`config.mk`:
```
export PLATFORM = ihp-sg13g2
export DESIGN_NAME = serial_magnitude_comparator
export DESIGN_NICKNAME = d
export VERILOG_FILES = /design/src/rtl/serial_cmp_pkg.sv /design/src/rtl/cmp_bit_slice.sv /design/src/rtl/serial_magnitude_comparator.sv
export SDC_FILE = /design/constraint.sdc
export NUM_CORES = 1
export LEC_CHECK = 0
export BUFFER_PORTS_ARGS = -buffer_cell sg13g2_buf_2
export CAP_MARGIN = 25
export CORE_MARGIN = 30
export CORE_UTILIZATION = 55
export DETAILED_ROUTE_END_ITERATION = 10
export PLACE_DENSITY = 0.9
export REMOVE_ABC_BUFFERS = 1
export SKIP_CTS_REPAIR_TIMING = 1
export SYNTH_ARGS = -nofsm -noshare
export SYNTH_HDL_FRONTEND = slang
export SYNTH_SLANG_ARGS = --single-unit
```
`constraint.sdc`:
```
create_clock -name clk -period 1 [get_ports clk]
set_input_delay 0.1 -clock clk [delete_from_list [all_inputs] [get_ports clk]]
set_output_delay 0.1 -clock clk [all_outputs]
set_load 0.05 [all_outputs]
```
`src/rtl/serial_cmp_pkg.sv`:
```
// Shared types for the serial magnitude comparator: FSM state encoding and
// the three-flag cascade state carried from one bit step to the next.
package serial_cmp_pkg;

    typedef enum logic [1:0] {
        IDLE  = 2'd0,
        SHIFT = 2'd1,
        DONE  = 2'd2
    } state_t;

    typedef struct packed {
        logic e;
        logic l;
        logic g;
    } cascade_t;

endpackage

```
`src/rtl/cmp_bit_slice.sv`:
```
// One-bit magnitude cascade step: once a decision (l or g) exists it sticks,
// otherwise the current bit pair decides or equality carries through.
module cmp_bit_slice (
    input  logic a,
    input  logic b,
    input  logic e_in,
    input  logic l_in,
    input  logic g_in,
    output logic e_out,
    output logic l_out,
    output logic g_out
);

    // Cascade rule for a single bit pair
    always_comb begin
        e_out = e_in;
        l_out = l_in;
        g_out = g_in;
        if (l_in || g_in) begin
            e_out = 1'b0;
        end else if (a && !b) begin
            g_out = 1'b1;
            e_out = 1'b0;
        end else if (!a && b) begin
            l_out = 1'b1;
            e_out = 1'b0;
        end else begin
            e_out = e_in;
        end
    end

endmodule

```
`src/rtl/serial_magnitude_comparator.sv`:
```
// Bit-serial MSB-first magnitude comparator; one bit pair per SHIFT cycle
// through a single reused bit slice, result flags registered on entry to DONE.
module serial_magnitude_comparator
    import serial_cmp_pkg::*;
#(
    parameter int WIDTH      = 8,
    parameter int SIGNED     = 0,
    parameter int EARLY_EXIT = 0
) (
    input  logic             clk,
    input  logic             rst,
    input  logic             start,
    input  logic [WIDTH-1:0] a,
    input  logic [WIDTH-1:0] b,
    output logic             busy,
    output logic             done,
    output logic             eq,
    output logic             lt,
    output logic             gt
);

    localparam int IDX_W = $clog2(WIDTH);

    state_t           state_r;
    state_t           state_nxt_s;
    logic [WIDTH-1:0] a_sh_r;
    logic [WIDTH-1:0] b_sh_r;
    logic [IDX_W-1:0] idx_r;
    cascade_t         cas_r;
    cascade_t         cas_nxt_s;
    logic             accept_s;
    logic             msb_s;
    logic             a_bit_s;
    logic             b_bit_s;
    logic             busy_r;
    logic             done_r;
    logic             eq_r;
    logic             lt_r;
    logic             gt_r;

    // Bit selection; in signed mode the sign bit is compared with swapped sense
    always_comb begin
        accept_s = start && (state_r != SHIFT);
        msb_s    = (idx_r == IDX_W'(WIDTH - 1));
        if ((SIGNED != 0) && msb_s) begin
            a_bit_s = b_sh_r[WIDTH-1];
            b_bit_s = a_sh_r[WIDTH-1];
        end else begin
            a_bit_s = a_sh_r[WIDTH-1];
            b_bit_s = b_sh_r[WIDTH-1];
        end
    end

    cmp_bit_slice u_slice (
        .a     (a_bit_s),
        .b     (b_bit_s),
        .e_in  (cas_r.e),
        .l_in  (cas_r.l),
        .g_in  (cas_r.g),
        .e_out (cas_nxt_s.e),
        .l_out (cas_nxt_s.l),
        .g_out (cas_nxt_s.g)
    );

    // Next-state logic
    always_comb begin
        state_nxt_s = state_r;
        case (state_r)
            IDLE: begin
                if (accept_s) state_nxt_s = SHIFT;
                else          state_nxt_s = IDLE;
            end
            SHIFT: begin
                if ((idx_r == '0) ||
                    ((EARLY_EXIT != 0) && (cas_nxt_s.l || cas_nxt_s.g)))
                    state_nxt_s = DONE;
                else
                    state_nxt_s = SHIFT;
            end
            DONE: begin
                if (accept_s) state_nxt_s = SHIFT;
                else          state_nxt_s = IDLE;
            end
            default: state_nxt_s = IDLE;
        endcase
    end

    // State, datapath and registered outputs
    always_ff @(posedge clk) begin
        if (rst) begin
            state_r <= IDLE;
            a_sh_r  <= '0;
            b_sh_r  <= '0;
            idx_r   <= '0;
            cas_r   <= '0;
            busy_r  <= 1'b0;
            done_r  <= 1'b0;
            eq_r    <= 1'b0;
            lt_r    <= 1'b0;
            gt_r    <= 1'b0;
        end else begin
            state_r <= state_nxt_s;
            busy_r  <= (state_nxt_s == SHIFT);
            done_r  <= (state_nxt_s == DONE);
            if (accept_s) begin
                a_sh_r <= a;
                b_sh_r <= b;
                cas_r  <= '{e: 1'b1, l: 1'b0, g: 1'b0};
                idx_r  <= IDX_W'(WIDTH - 1);
            end else if (state_r == SHIFT) begin
                a_sh_r <= {a_sh_r[WIDTH-2:0], 1'b0};
                b_sh_r <= {b_sh_r[WIDTH-2:0], 1'b0};
                cas_r  <= cas_nxt_s;
                idx_r  <= idx_r - IDX_W'(1);
            end else begin
                a_sh_r <= a_sh_r;
                b_sh_r <= b_sh_r;
                cas_r  <= cas_r;
                idx_r  <= idx_r;
            end
            if ((state_r == SHIFT) && (state_nxt_s == DONE)) begin
                eq_r <= cas_nxt_s.e;
                lt_r <= cas_nxt_s.l;
                gt_r <= cas_nxt_s.g;
            end else begin
                eq_r <= eq_r;
                lt_r <= lt_r;
                gt_r <= gt_r;
            end
        end
    end

    assign busy = busy_r;
    assign done = done_r;
    assign eq   = eq_r;
    assign lt   = lt_r;
    assign gt   = gt_r;

endmodule

```
==> flow_metrics.py, run 1 <==
metrics = {
    "logic_synthesis": {
        "syn_area_um2": 2510,
        "xor_xnor_share_of_the_synthesized_area": 0.00578,
        "synth_top_area_frac": 0.526,
        "share_of_the_yosys_chip_area_belonging_to_registers": 0.526,
        "ys_seq_elements": 27,
        "yosys.cell_types.count": 25,
        "yosysTopAreaCell": "sg13g2_dfrbpq_1",
        "synthMuxAreaShare": 0.101,
        "synthesis.yosys.warnings": 1,
        "area_fraction_in_and_or_nand_and_nor_cells_after_synthesis": 0.256,
        "syn_inst": 148,
        "synth_comb_area_leader": "simple AND/OR/NAND/NOR gates",
        "synth_compound_area_frac": 0.0520,
        "post_synth.cell_area_avg_um2": 17.0,
        "synth_top_cells_by_area": "sg13g2_dfrbpq_1, sg13g2_nor2_1, sg13g2_mux2_1, sg13g2_nor3_1, sg13g2_a21oi_1",
    },
    "floorplan": {
        "floorplan.tapcells": 0,
        "die_area_um2": 16300,
        "floorplan.initialDensity": 0.582,
        "pin_count": 24,
        "die_x_um": 128,
        "std_cell_rows": 17,
        "core_area_um2": 4320,
        "chipHeight_um": 128,
    },
    "timing": {
        "number_of_pins_with_negative_max_slew_slack_in_the_final_report": 0,
        "fin_worst_skew_ns": 0.00943,
        "least_margin_pin_slew_ns": 0.186,
        "period_share": 0.937,
        "rsz0062_at_grt": "false",
        "slew-limit-headroom": 0.926,
        "hold_viol": 0,
        "max_fanout_violation_count": 0,
        "clock.fmax_mhz": 1070,
        "setup_violations": 0,
        "layout_setup_ws_ns": 0.0632,
        "finalWorstPathRequiredPeriod_ns": 0.937,
    },
    "clock_tree": {
        "worst_skew_pair.late_latency_ns": 0.21,
        "cts_sinks": 27,
        "ctsRootBufferMaster": "sg13g2_buf_2",
        "clock_tree.buffer_depth": 2,
        "cts_buffers": 5,
        "tritoncts_clock_tree": "built",
        "cts_max_level": 2,
        "clk_pin_slew_worst_paths_ns": 0.08,
    },
    "drt": {
        "detail_route.drc_violations": 0,
        "routed_wirelength_mm": 4.56,
        "drt_iter0_drc": 90,
        "via_per_inst": 5.36,
        "antenna_violating_nets_post_route": 0,
        "routed_wire_length_per_instance_um": 22.2,
        "dr.pass1.iters": 4,
        "via_count": 1099,
    },
    "place": {
        "finalWeightedCongestion": 0.480,
        "preCtsSetupSlack_ns": -0.00214,
        "placed_cell_area_um2": 2900,
        "detailed_place_hpwl_mm": 3.71,
        "port_buffers": 23,
    },
    "worst_setup_path": {
        "worst_ep_arrival_time_ns": 1.02,
        "worst_setup_path_start_kind": "flip-flop",
        "setup.worst_path.end_class": "flip-flop",
        "setup.worst_path.class": "flip-flop to flip-flop",
        "timing.critical_path.fanout_max": 7,
        "reg2reg_setup_slack_ns": 0.06,
        "cp_data_required_time_ns": 1.09,
    },
    "min_path": {
        "hold_class": "input port to flip-flop",
    },
    "global_routing": {
        "globalRouteTotalUtil": 0.0406,
        "grt_max_degree": 9,
        "overflow": 0,
        "first_global_vias": 1096,
        "grt_first_pass_wirelength_mm": 7.18,
        "antenna_found_initial": 0,
    },
    "layout": {
        "finalNetCount": 225,
        "drive_above_1_share": 0.195,
        "area_of_combinational_cells_with_multiple_inputs_um2": 1050,
        "synthesis_to_layout_area_growth_pct": 17.9,
        "insertedDiodeCount": 0,
        "area.sequential_um2": 1320,
        "final_cell_area_um2": 2960,
        "final.fill_count": 225,
    },
    "pwr": {
        "max-vdd-ir-drop_v": 0.00480,
        "leakage_nw": 96.1,
        "p_per_area_nw_per_um2": 746,
    },
    "job": {
        "cap_viol_max_count": 0,
    },
    "run_status": {
        "run_status": "finished clean",
    },
}
## where the power goes
group | total [W] | internal, W | switching (W)
Combinational | 0.000288 | 0.000131 | 0.000157
Clock | 0.000332 | 0.000104 | 0.000228
Sequential | 0.00159 | 0.00155 | 0.0000371
## layer usage
layer	routed length (µm)	track usage	vias up
Metal5	0	0	-
Metal4	146	0	0
Metal3	1590	0.0537	27
Metal2	2820	0.116	466
Metal1	-	-	606
## final cells by class
type                    instances  area share
tie cells                      27      0.0661
clock inverters                 1     0.00184
inverters                       5     0.00919
multi-input cells             104       0.353
flip-flops and latches         27       0.447
clock buffers                   5      0.0153
repair buffers                 36       0.108
## critical path, cell delays in order, from the launching register on
cell and delay [ns]:
sg13g2_dfrbpq_1 0.24, sg13g2_or3_1 0.18, sg13g2_or2_1 0.19, sg13g2_or2_1 0.14, sg13g2_a21oi_2 0.06
## flip-flops by register name, indices dropped and copies added, names as in the netlist
| register | cells |
|---|---|
| state_r | 2 |
| eq | 1 |
| idx_r | 3 |
| a_sh_r | 8 |
| cas_r | 3 |
| lt | 1 |
| gt | 1 |
| b_sh_r | 8 |
## placed cells by master, fill, tap and decap left out
master | synthesis | final
sg13g2_nor2b_1 | 3 | 2
sg13g2_a221oi_1 | 1 | 1
sg13g2_o21ai_1 | 3 | 3
sg13g2_dfrbpq_2 | 0 | 1
sg13g2_a21oi_2 | 1 | 1
sg13g2_nand2b_2 | 1 | 1
sg13g2_dfrbpq_1 | 27 | 26
sg13g2_inv_1 | 5 | 6
sg13g2_nand2b_1 | 1 | 1
sg13g2_nor4_1 | 1 | 1
sg13g2_nor3_1 | 22 | 22
sg13g2_nor2b_2 | 0 | 1
sg13g2_nand3_1 | 1 | 1
sg13g2_xor2_1 | 1 | 1
sg13g2_buf_2 | 3 | 33
sg13g2_nor2_1 | 36 | 36
sg13g2_or3_1 | 1 | 1
sg13g2_buf_1 | 4 | 7
sg13g2_nor3_2 | 2 | 2
sg13g2_tiehi | 1 | 27
sg13g2_nand2_1 | 4 | 4
sg13g2_buf_4 | 4 | 1
sg13g2_a21oi_1 | 7 | 7
sg13g2_and2_1 | 2 | 2
sg13g2_a22oi_1 | 1 | 1
sg13g2_or2_1 | 2 | 2
sg13g2_mux2_1 | 14 | 14
## per-stage QoR
step                       util  hold WS (ns)  TNS (ns)  total power (W)  cells
after global routing      0.686        0.0239         0          0.00228    205
after global placement    0.671         0.268         0          0.00188    199
final                     0.686        0.0435         0          0.00221    205
after detailed placement  0.671         0.274  -0.00214          0.00190    199
after CTS                 0.683        0.0413   -0.0585          0.00220    205
after floorplan               -         0.150     -6.99          0.00179    163
## path summary, 6_finish.rpt
| kind | to | from | cells after the start |
|---|---|---|---|
| setup / recovery | gt$_SDFFE_PP0P_ | idx_r[0]$_SDFFE_PP0P_ | 4 |
| setup reg to reg | gt$_SDFFE_PP0P_ | idx_r[0]$_SDFFE_PP0P_ | 4 |
| hold / removal | a_sh_r[2]$_SDFFE_PP0P_ | rst | 2 |
| hold reg to reg | eq$_SDFFE_PP0P_ | eq$_SDFFE_PP0P_ | 2 |
## cell usage after synthesis
master	count
sg13g2_nor3_1	22
sg13g2_and2_1	2
sg13g2_or3_1	1
sg13g2_nor2_1	36
sg13g2_nor4_1	1
sg13g2_inv_1	5
sg13g2_buf_1	4
sg13g2_nor3_2	2
sg13g2_mux2_1	14
sg13g2_a221oi_1	1
sg13g2_buf_4	4
sg13g2_dfrbpq_1	27
sg13g2_nor2b_1	3
sg13g2_a21oi_2	1
sg13g2_nand2_1	4
sg13g2_a21oi_1	7
sg13g2_nand2b_2	1
sg13g2_o21ai_1	3
sg13g2_xor2_1	1
sg13g2_a22oi_1	1
sg13g2_nand2b_1	1
sg13g2_or2_1	2
sg13g2_nand3_1	1
sg13g2_tiehi	1
sg13g2_buf_2	3
## cell families after synthesis
group,after synthesis
AND/OR/NAND/NOR,76
other,1
flip-flops,27
multiplexers,14
XOR/XNOR,1
AO/OA/AOI/OAI,13
buffers and inverters,16
Note: power is estimated with default switching activity, not from simulation.
==> run 2: changes to the inputs <==
--- a/config.mk
+++ b/config.mk
@@ -8,11 +8,13 @@
 export BUFFER_PORTS_ARGS = -buffer_cell sg13g2_buf_2
 export CAP_MARGIN = 25
 export CORE_MARGIN = 30
-export CORE_UTILIZATION = 55
+export CORE_UTILIZATION = 56
+export CTS_CLUSTER_DIAMETER = 60
 export DETAILED_ROUTE_END_ITERATION = 10
-export PLACE_DENSITY = 0.9
+export PLACE_DENSITY = 0.91
 export REMOVE_ABC_BUFFERS = 1
 export SKIP_CTS_REPAIR_TIMING = 1
 export SYNTH_ARGS = -nofsm -noshare
 export SYNTH_HDL_FRONTEND = slang
+export SYNTH_HIERARCHICAL = 1
 export SYNTH_SLANG_ARGS = --single-unit
==> run 2 against run 1 <==
  * First-iteration DRC count decreased by 23%
  * Highest routed layer unchanged
  * Critical path depth increased by 1
  * Core utilization fell by 2.7 points
  * Largest power group unchanged
==> flow_metrics.py, run 2 <==
metrics = {
    "drt": {
        "routed_wire_length_per_instance_um": 23.2,
        "routed-wl-metal4_um": 61,
        "via_count": 1131,
        "metal2_layer_wirelength_in_the_final_routing_mm": 2.95,
        "drt_iter0_drc": 69,
        "dr.pass1.iters": 4,
        "detail_route.drc_violations": 0,
        "routed_wirelength_mm": 4.89,
        "via_per_inst": 5.36,
        "routed-wl-metal3_mm": 1.89,
        "max_used_layer": "Metal4",
        "antenna_violating_nets_post_route": 0,
    },
    "job": {
        "cap_viol_max_count": 0,
    },
    "clock_tree": {
        "clock_tree.buffer_depth": 2,
        "tritoncts_clock_tree": "built",
        "worst_skew_pair.late_latency_ns": 0.20,
        "ctsRootBufferMaster": "sg13g2_buf_2",
        "cts_max_level": 2,
        "cts_buffers": 5,
        "clk_pin_slew_worst_paths_ns": 0.08,
        "cts_sinks": 27,
    },
    "global_routing": {
        "antenna_found_initial": 0,
        "grt_first_pass_wirelength_mm": 7.59,
        "grt_max_degree": 9,
        "overflow": 0,
        "globalRouteTotalUtil": 0.0415,
        "first_global_vias": 1193,
    },
    "floorplan": {
        "std_cell_rows": 18,
        "chipHeight_um": 128,
        "floorplan.initialDensity": 0.569,
        "die_area_um2": 16500,
        "core_area_um2": 4600,
        "floorplan.tapcells": 0,
        "pin_count": 24,
        "die_x_um": 128,
    },
    "timing": {
        "fin_worst_skew_ns": 0.00507,
        "max_fanout_violation_count": 0,
        "number_of_pins_with_negative_max_slew_slack_in_the_final_report": 0,
        "hold_viol": 0,
        "slew-limit-headroom": 0.918,
        "finalWorstPathRequiredPeriod_ns": 0.892,
        "period_share": 0.892,
        "clock.fmax_mhz": 1120,
        "worst_hold_slack_after_final_layout_ns": 0.0797,
        "setup_violations": 0,
        "least_margin_pin_slew_ns": 0.206,
        "timing.setup.tns_ns": 0,
        "layout_setup_ws_ns": 0.108,
        "rsz0062_at_grt": "false",
    },
    "place": {
        "detailed_place_hpwl_mm": 3.93,
        "preCtsSetupSlack_ns": 0.0780,
        "finalWeightedCongestion": 0.481,
        "placed_cells": 202,
        "port_buffers": 23,
    },
    "logic_synthesis": {
        "share_of_the_yosys_chip_area_belonging_to_registers": 0.505,
        "synth_commonest_cells": "sg13g2_nor2_1, sg13g2_dfrbpq_1, sg13g2_nor3_1, sg13g2_mux2_1, sg13g2_a21oi_1",
        "yosys.cell_types.count": 25,
        "syn_area_um2": 2620,
        "syn_inst": 148,
        "post_synth.cell_area_avg_um2": 17.7,
        "synth.most_common_cell": "sg13g2_nor2_1",
        "synth_top_area_frac": 0.505,
        "synth_top_cells_by_area": "sg13g2_dfrbpq_1, sg13g2_mux2_1, sg13g2_nor2_1, sg13g2_nor3_1, sg13g2_buf_8",
        "dominantRegCellSynth": "sg13g2_dfrbpq_1",
        "ys_seq_elements": 27,
        "yosysTopAreaCell": "sg13g2_dfrbpq_1",
        "synthesis.yosys.warnings": 4,
    },
    "pwr": {
        "max-vdd-ir-drop_v": 0.00429,
        "leakage_nw": 108,
        "combinationalPowerShare": 0.139,
        "power.clock.fraction": 0.143,
        "switching_share": 0.189,
        "power.share.sequential": 0.718,
        "p_per_area_nw_per_um2": 729,
        "total_switching_power_w": 0.000418,
        "cellInternalPower_w": 0.00180,
    },
    "worst_setup_path": {
        "critical-path-top-delay-family": "simple AND/OR/NAND/NOR gates",
        "critical-path-slowest-cell": "sg13g2_dfrbpq_2",
        "r2r_cells": 5,
        "worst-path-buf-inv": 2,
        "critical-path-top-cell-by-count": "sg13g2_buf_1",
        "cp_num_cells": 5,
        "slowest_delay_ns": 0.22,
        "reg2reg_setup_slack_ns": 0.11,
        "cell_by_cell_trace_of_the_critical_path": "nor2b_2, buf_1, buf_1, nand3_1, a21oi_1",
        "worst_ep_arrival_time_ns": 0.97,
        "setup.worst_path.class": "flip-flop to flip-flop",
        "regToRegEndpoint": "eq$_SDFFE_PP0P_",
        "timing.critical_path.fanout_max": 7,
        "timing.critical_path.to": "eq$_SDFFE_PP0P_",
        "setup.worst_path.start": "busy$_SDFF_PP0_",
        "setup.worst_path.end_class": "flip-flop",
        "cp_data_required_time_ns": 1.08,
        "worst_setup_path_start_kind": "flip-flop",
        "r2r-start": "busy$_SDFF_PP0_",
    },
    "layout": {
        "insertedDiodeCount": 0,
        "final_core_utilization": 0.660,
        "layout_commonest_cell": "sg13g2_nor2_1",
        "reg_top3": "a_sh_r: 8 flops, b_sh_r: 8 flops",
        "finalNetCount": 231,
        "mostFrequentLayoutCells": "sg13g2_nor2_1, sg13g2_buf_2, sg13g2_tiehi",
        "drive_above_1_share": 0.171,
        "instances_no_fill": 211,
        "final.fill_count": 254,
        "synthesis_to_layout_area_growth_pct": 16.0,
    },
    "run_status": {
        "run_status": "finished clean",
    },
    "min_path": {
        "hold_class": "input port to flip-flop",
    },
}
==> run 2: cell count changes in the layout (fill, tap and decap cells not counted), sizes merged, moves of 3 or more <==
cell    change
buf         +7
nor2        -5
nor2b       +4
nand3b      +3
o21ai       +3
==> run 2: layer usage <==
layer   vias up  GRT usage
Metal1      621          -
Metal3       14     0.0587
Metal4        0          0
Metal2      496      0.114
Metal5        -          0
==> run 2: power by group through the flow <==
stage                     Combinational, W  Sequential (W)  Clock, W
final                             0.000308         0.00159  0.000317
after global routing              0.000338         0.00160  0.000350
after CTS                         0.000300         0.00159  0.000325
after detailed placement          0.000297         0.00162         0
after global placement            0.000277         0.00161         0
after floorplan                   0.000175         0.00162         0
==> run 2: stage by stage <==
stage / power, W / area, µm²
5_1_grt: 0.00228 / 3040
3_3_place_gp: 0.00189 / 2960
3_5_place_dp: 0.00192 / 2960
4_1_cts: 0.00221 / 3010
6_report: 0.00222 / 3040
2_1_floorplan: 0.00180 / 2610
==> run 2: final cells by class <==
| type | count | area [µm²] | share of cell area |
|---|---|---|---|
| multi-input combinational | 105 | 1080 | 0.354 |
| clock inverter | 1 | 5.44 | 0.00179 |
| inverter | 3 | 16.3 | 0.00538 |
| clock buffer | 5 | 45.4 | 0.0149 |
| tie | 27 | 196 | 0.0645 |
| timing repair buffer | 43 | 374 | 0.123 |
| sequential | 27 | 1320 | 0.436 |
==> run 2: worst min-delay path by stage <==
stage               depth (start not counted)  from                endpoint  slack (ns)
detailed placement                          2   rst   idx_r[1]$_SDFFE_PP0P_        0.28
CTS                                         2   rst   idx_r[1]$_SDFFE_PP0P_        0.06
global placement                            2   rst   idx_r[1]$_SDFFE_PP0P_        0.28
floorplan                                   1   rst   cas_r[0]$_SDFFE_PP0P_        0.15
global route                                2   rst  a_sh_r[1]$_SDFFE_PP0P_        0.07
finish                                      2   rst  a_sh_r[1]$_SDFFE_PP0P_        0.08
==> run 2: worst reg2reg max path: stages, from the launching register on <==
cell and delay [ns]:
sg13g2_dfrbpq_2 0.22, sg13g2_nor2b_2 0.18, sg13g2_buf_1 0.11, sg13g2_buf_1 0.10, sg13g2_nand3_1 0.09, sg13g2_a21oi_1 0.08
==> run 2: cells by family (layout without fill, tap and decap cells) <==
group,count (synthesis),after routing,share of synthesized area
AO/OA/AOI/OAI,16,16,0.0596
other,1,27,0.00277
multiplexers,14,14,0.0970
buffers and inverters,15,52,0.0811
AND/OR/NAND/NOR,75,75,0.254
flip-flops,27,27,0.505
==> run 3: changes to the inputs <==
--- a/config.mk
+++ b/config.mk
@@ -5,13 +5,14 @@
 export SDC_FILE = /design/constraint.sdc
 export NUM_CORES = 1
 export LEC_CHECK = 0
+export ABC_AREA = 1
 export BUFFER_PORTS_ARGS = -buffer_cell sg13g2_buf_2
 export CAP_MARGIN = 25
 export CORE_MARGIN = 30
-export CORE_UTILIZATION = 56
+export CORE_UTILIZATION = 51
 export CTS_CLUSTER_DIAMETER = 60
 export DETAILED_ROUTE_END_ITERATION = 10
-export PLACE_DENSITY = 0.91
+export PLACE_DENSITY = 0.87
 export REMOVE_ABC_BUFFERS = 1
 export SKIP_CTS_REPAIR_TIMING = 1
 export SYNTH_ARGS = -nofsm -noshare
==> constraint.sdc (replaced) <==
create_clock -name clk -period 0.8 [get_ports clk]
set_input_delay 0.08 -clock clk [delete_from_list [all_inputs] [get_ports clk]]
set_output_delay 0.08 -clock clk [all_outputs]
set_load 0.05 [all_outputs]
==> run 3 against run 2 <==
  * The run now ends with negative setup slack unresolved
  * Largest cell class unchanged
  * Combinational power grew 51%
  * Critical endpoint is now a_sh_r[1]$_SDFFE_PP0P_
  * Sequential cell count is the same
  * Worst setup slack lost 0.16 ns
==> flow_metrics.py, run 3 <==
metrics = {
    "logic_synthesis": {
        "synth_top_area_frac": 0.476,
        "yosysTopAreaCell": "sg13g2_dfrbpq_1",
        "synthesis.yosys.warnings": 4,
        "ys_seq_elements": 27,
        "share_of_the_yosys_chip_area_belonging_to_registers": 0.476,
        "syn_inst": 186,
        "synth_commonest_cells": "sg13g2_nand2_1, sg13g2_nand3_1, sg13g2_nor2b_1, sg13g2_dfrbpq_1, sg13g2_nor2_1",
        "post_synth.cell_area_avg_um2": 14.9,
        "yosys.cell_types.count": 24,
        "synth.most_common_cell": "sg13g2_nand2_1",
        "dominantRegCellSynth": "sg13g2_dfrbpq_1",
        "syn_area_um2": 2780,
        "synth_top_cells_by_area": "sg13g2_dfrbpq_1, sg13g2_nand2_1, sg13g2_nand3_1, sg13g2_nor2b_1, sg13g2_buf_8",
    },
    "layout": {
        "final_core_utilization": 0.659,
        "synthesis_to_layout_area_growth_pct": 25.2,
        "drive_above_1_share": 0.200,
        "layout_commonest_cell": "sg13g2_nand2_1",
        "finalNetCount": 280,
        "mostFrequentLayoutCells": "sg13g2_nand2_1, sg13g2_nand3_1, sg13g2_nor2b_1",
        "reg_top3": "a_sh_r: 8 flops, b_sh_r: 8 flops",
        "final_cell_area_um2": 3480,
        "instances_no_fill": 260,
        "insertedDiodeCount": 0,
    },
    "drt": {
        "drt_iter0_drc": 49,
        "routed-wl-metal3_mm": 1.92,
        "via_count": 1328,
        "metal2_layer_wirelength_in_the_final_routing_mm": 2.84,
        "detail_route.drc_violations": 0,
        "dr.pass1.iters": 4,
        "via_per_inst": 5.11,
        "routed_wire_length_per_instance_um": 19.0,
        "max_used_layer": "Metal4",
        "routed-wl-metal4_um": 181,
        "routed_wirelength_mm": 4.94,
        "antenna_violating_nets_post_route": 0,
    },
    "timing": {
        "setup_violations": 16,
        "clock.fmax_mhz": 1180,
        "finalWorstPathRequiredPeriod_ns": 0.847,
        "number_of_pins_with_negative_max_slew_slack_in_the_final_report": 0,
        "max_fanout_violation_count": 0,
        "period_share": 1.06,
        "rsz0062_at_grt": "true",
        "hold_viol": 0,
        "layout_setup_ws_ns": -0.0472,
        "fin_worst_skew_ns": 0.00442,
        "least_margin_pin_slew_ns": 0.222,
        "slew-limit-headroom": 0.911,
        "timing.setup.tns_ns": -0.226,
    },
    "min_path": {
        "hold_class": "input port to flip-flop",
    },
    "job": {
        "cap_viol_max_count": 0,
    },
    "pwr": {
        "power.clock.fraction": 0.176,
        "p_per_area_nw_per_um2": 848,
        "leakage_nw": 133,
        "cellInternalPower_w": 0.00240,
        "switching_share": 0.185,
        "total_switching_power_w": 0.000546,
        "power.share.sequential": 0.666,
        "max-vdd-ir-drop_v": 0.00750,
        "combinationalPowerShare": 0.158,
    },
    "worst_setup_path": {
        "setup.worst_path.class": "flip-flop to flip-flop",
        "worst_setup_path_start_kind": "flip-flop",
        "setup.worst_path.end_class": "flip-flop",
        "worst_ep_arrival_time_ns": 0.94,
        "cp_data_required_time_ns": 0.89,
        "timing.critical_path.fanout_max": 8,
    },
    "place": {
        "finalWeightedCongestion": 0.483,
        "detailed_place_hpwl_mm": 3.92,
        "placed_cell_area_um2": 3270,
        "preCtsSetupSlack_ns": -0.0374,
        "placed_cells": 250,
        "port_buffers": 23,
    },
    "floorplan": {
        "floorplan.initialDensity": 0.526,
        "pin_count": 24,
        "core_area_um2": 5270,
        "std_cell_rows": 19,
        "die_area_um2": 17900,
        "die_x_um": 134,
        "floorplan.tapcells": 0,
        "chipHeight_um": 134,
    },
    "clock_tree": {
        "tritoncts_clock_tree": "built",
        "cts_sinks": 27,
        "clk_pin_slew_worst_paths_ns": 0.05,
        "ctsRootBufferMaster": "sg13g2_buf_4",
        "cts_max_level": 2,
        "cts_buffers": 5,
        "clock_tree.buffer_depth": 2,
        "worst_skew_pair.late_latency_ns": 0.20,
    },
    "global_routing": {
        "grt_max_degree": 9,
        "antenna_found_initial": 0,
        "overflow": 0,
        "grt_first_pass_wirelength_mm": 7.75,
        "first_global_vias": 1341,
        "globalRouteTotalUtil": 0.0386,
    },
    "run_status": {
        "failed_checks": "negative setup slack",
        "run_status": "finished with violations",
    },
}
-- run 3: changes by cell type in the layout (fill, tap and decap cells not counted), moves of 3 or more --
cell / before / now
sg13g2_buf_2: 30 / 27
sg13g2_buf_4: 0 / 5
sg13g2_buf_8: 1 / 9
sg13g2_inv_1: 4 / 7
sg13g2_inv_4: 0 / 3
sg13g2_mux2_1: 14 / 0
sg13g2_nand2_1: 2 / 43
sg13g2_nand3_1: 3 / 33
sg13g2_nand4_1: 0 / 3
sg13g2_nor2_1: 31 / 8
sg13g2_nor2b_1: 5 / 31
sg13g2_nor3_1: 22 / 2
sg13g2_o21ai_1: 6 / 2
-- run 3: cells by family after synthesis --
kind of cell | share of synthesized area
xor+xnor | 0.00523
simple gates | 0.394
other cells | 0.00261
compound gates | 0.0261
flops | 0.476
buf+inv | 0.0954
-- run 3: critical path, stage by stage (launching register included) --
cell             delay (ns)
sg13g2_dfrbpq_2        0.20
sg13g2_inv_4           0.02
sg13g2_nand2_2         0.11
sg13g2_buf_8           0.12
sg13g2_buf_8           0.08
sg13g2_nand3_1         0.04
sg13g2_nand2_1         0.06
sg13g2_nor2b_1         0.07
sg13g2_nor2b_1         0.04
-- run 3: path summary, 6_finish.rpt --
path / from / endpoint / slack, ns / depth (start not counted)
min reg2reg: cas_r[2]$_SDFFE_PP0P_ / cas_r[2]$_SDFFE_PP0P_ / 0.30 / 2
max: state_r[1]$_SDFF_PP0_ / a_sh_r[1]$_SDFFE_PP0P_ / -0.05 / 8
max reg2reg: state_r[1]$_SDFF_PP0_ / a_sh_r[1]$_SDFFE_PP0P_ / -0.05 / 8
min: a[0] / a_sh_r[0]$_SDFFE_PP0P_ / 0.07 / 3
-- run 3: layer usage --
metal	global-route usage	up-vias
Metal1	-	742
Metal2	0.103	549
Metal4	0	0
Metal3	0.0569	37
Metal5	0	-
-- run 3: area by class of cell --
type	count	area, µm²
tie cells	27	196
multi-input cells	137	1180
clock inverters	1	5.44
flip-flops and latches	27	1330
clock buffers	5	72.6
inverters	10	72.6
repair buffers	53	619
fillers	276	1800
-- run 3: power groups by stage --
| stage | sequential, W | clock (W) | combinational [W] |
|---|---|---|---|
| after global placement | 0.00199 | 0 | 0.000398 |
| after floorplan | 0.00200 | 0 | 0.000208 |
| after CTS | 0.00196 | 0.000542 | 0.000409 |
| after detailed placement | 0.00199 | 0 | 0.000407 |
| after global routing | 0.00197 | 0.000579 | 0.000512 |
| final | 0.00196 | 0.000519 | 0.000466 |
-- run 3: stage by stage --
step / hold slack [ns] / total power [W]
after floorplan: 0.133 / 0.00220
after global placement: 0.272 / 0.00238
after detailed placement: 0.273 / 0.00239
after CTS: 0.0593 / 0.00291
after global routing: 0.0595 / 0.00306
final: 0.0696 / 0.00295
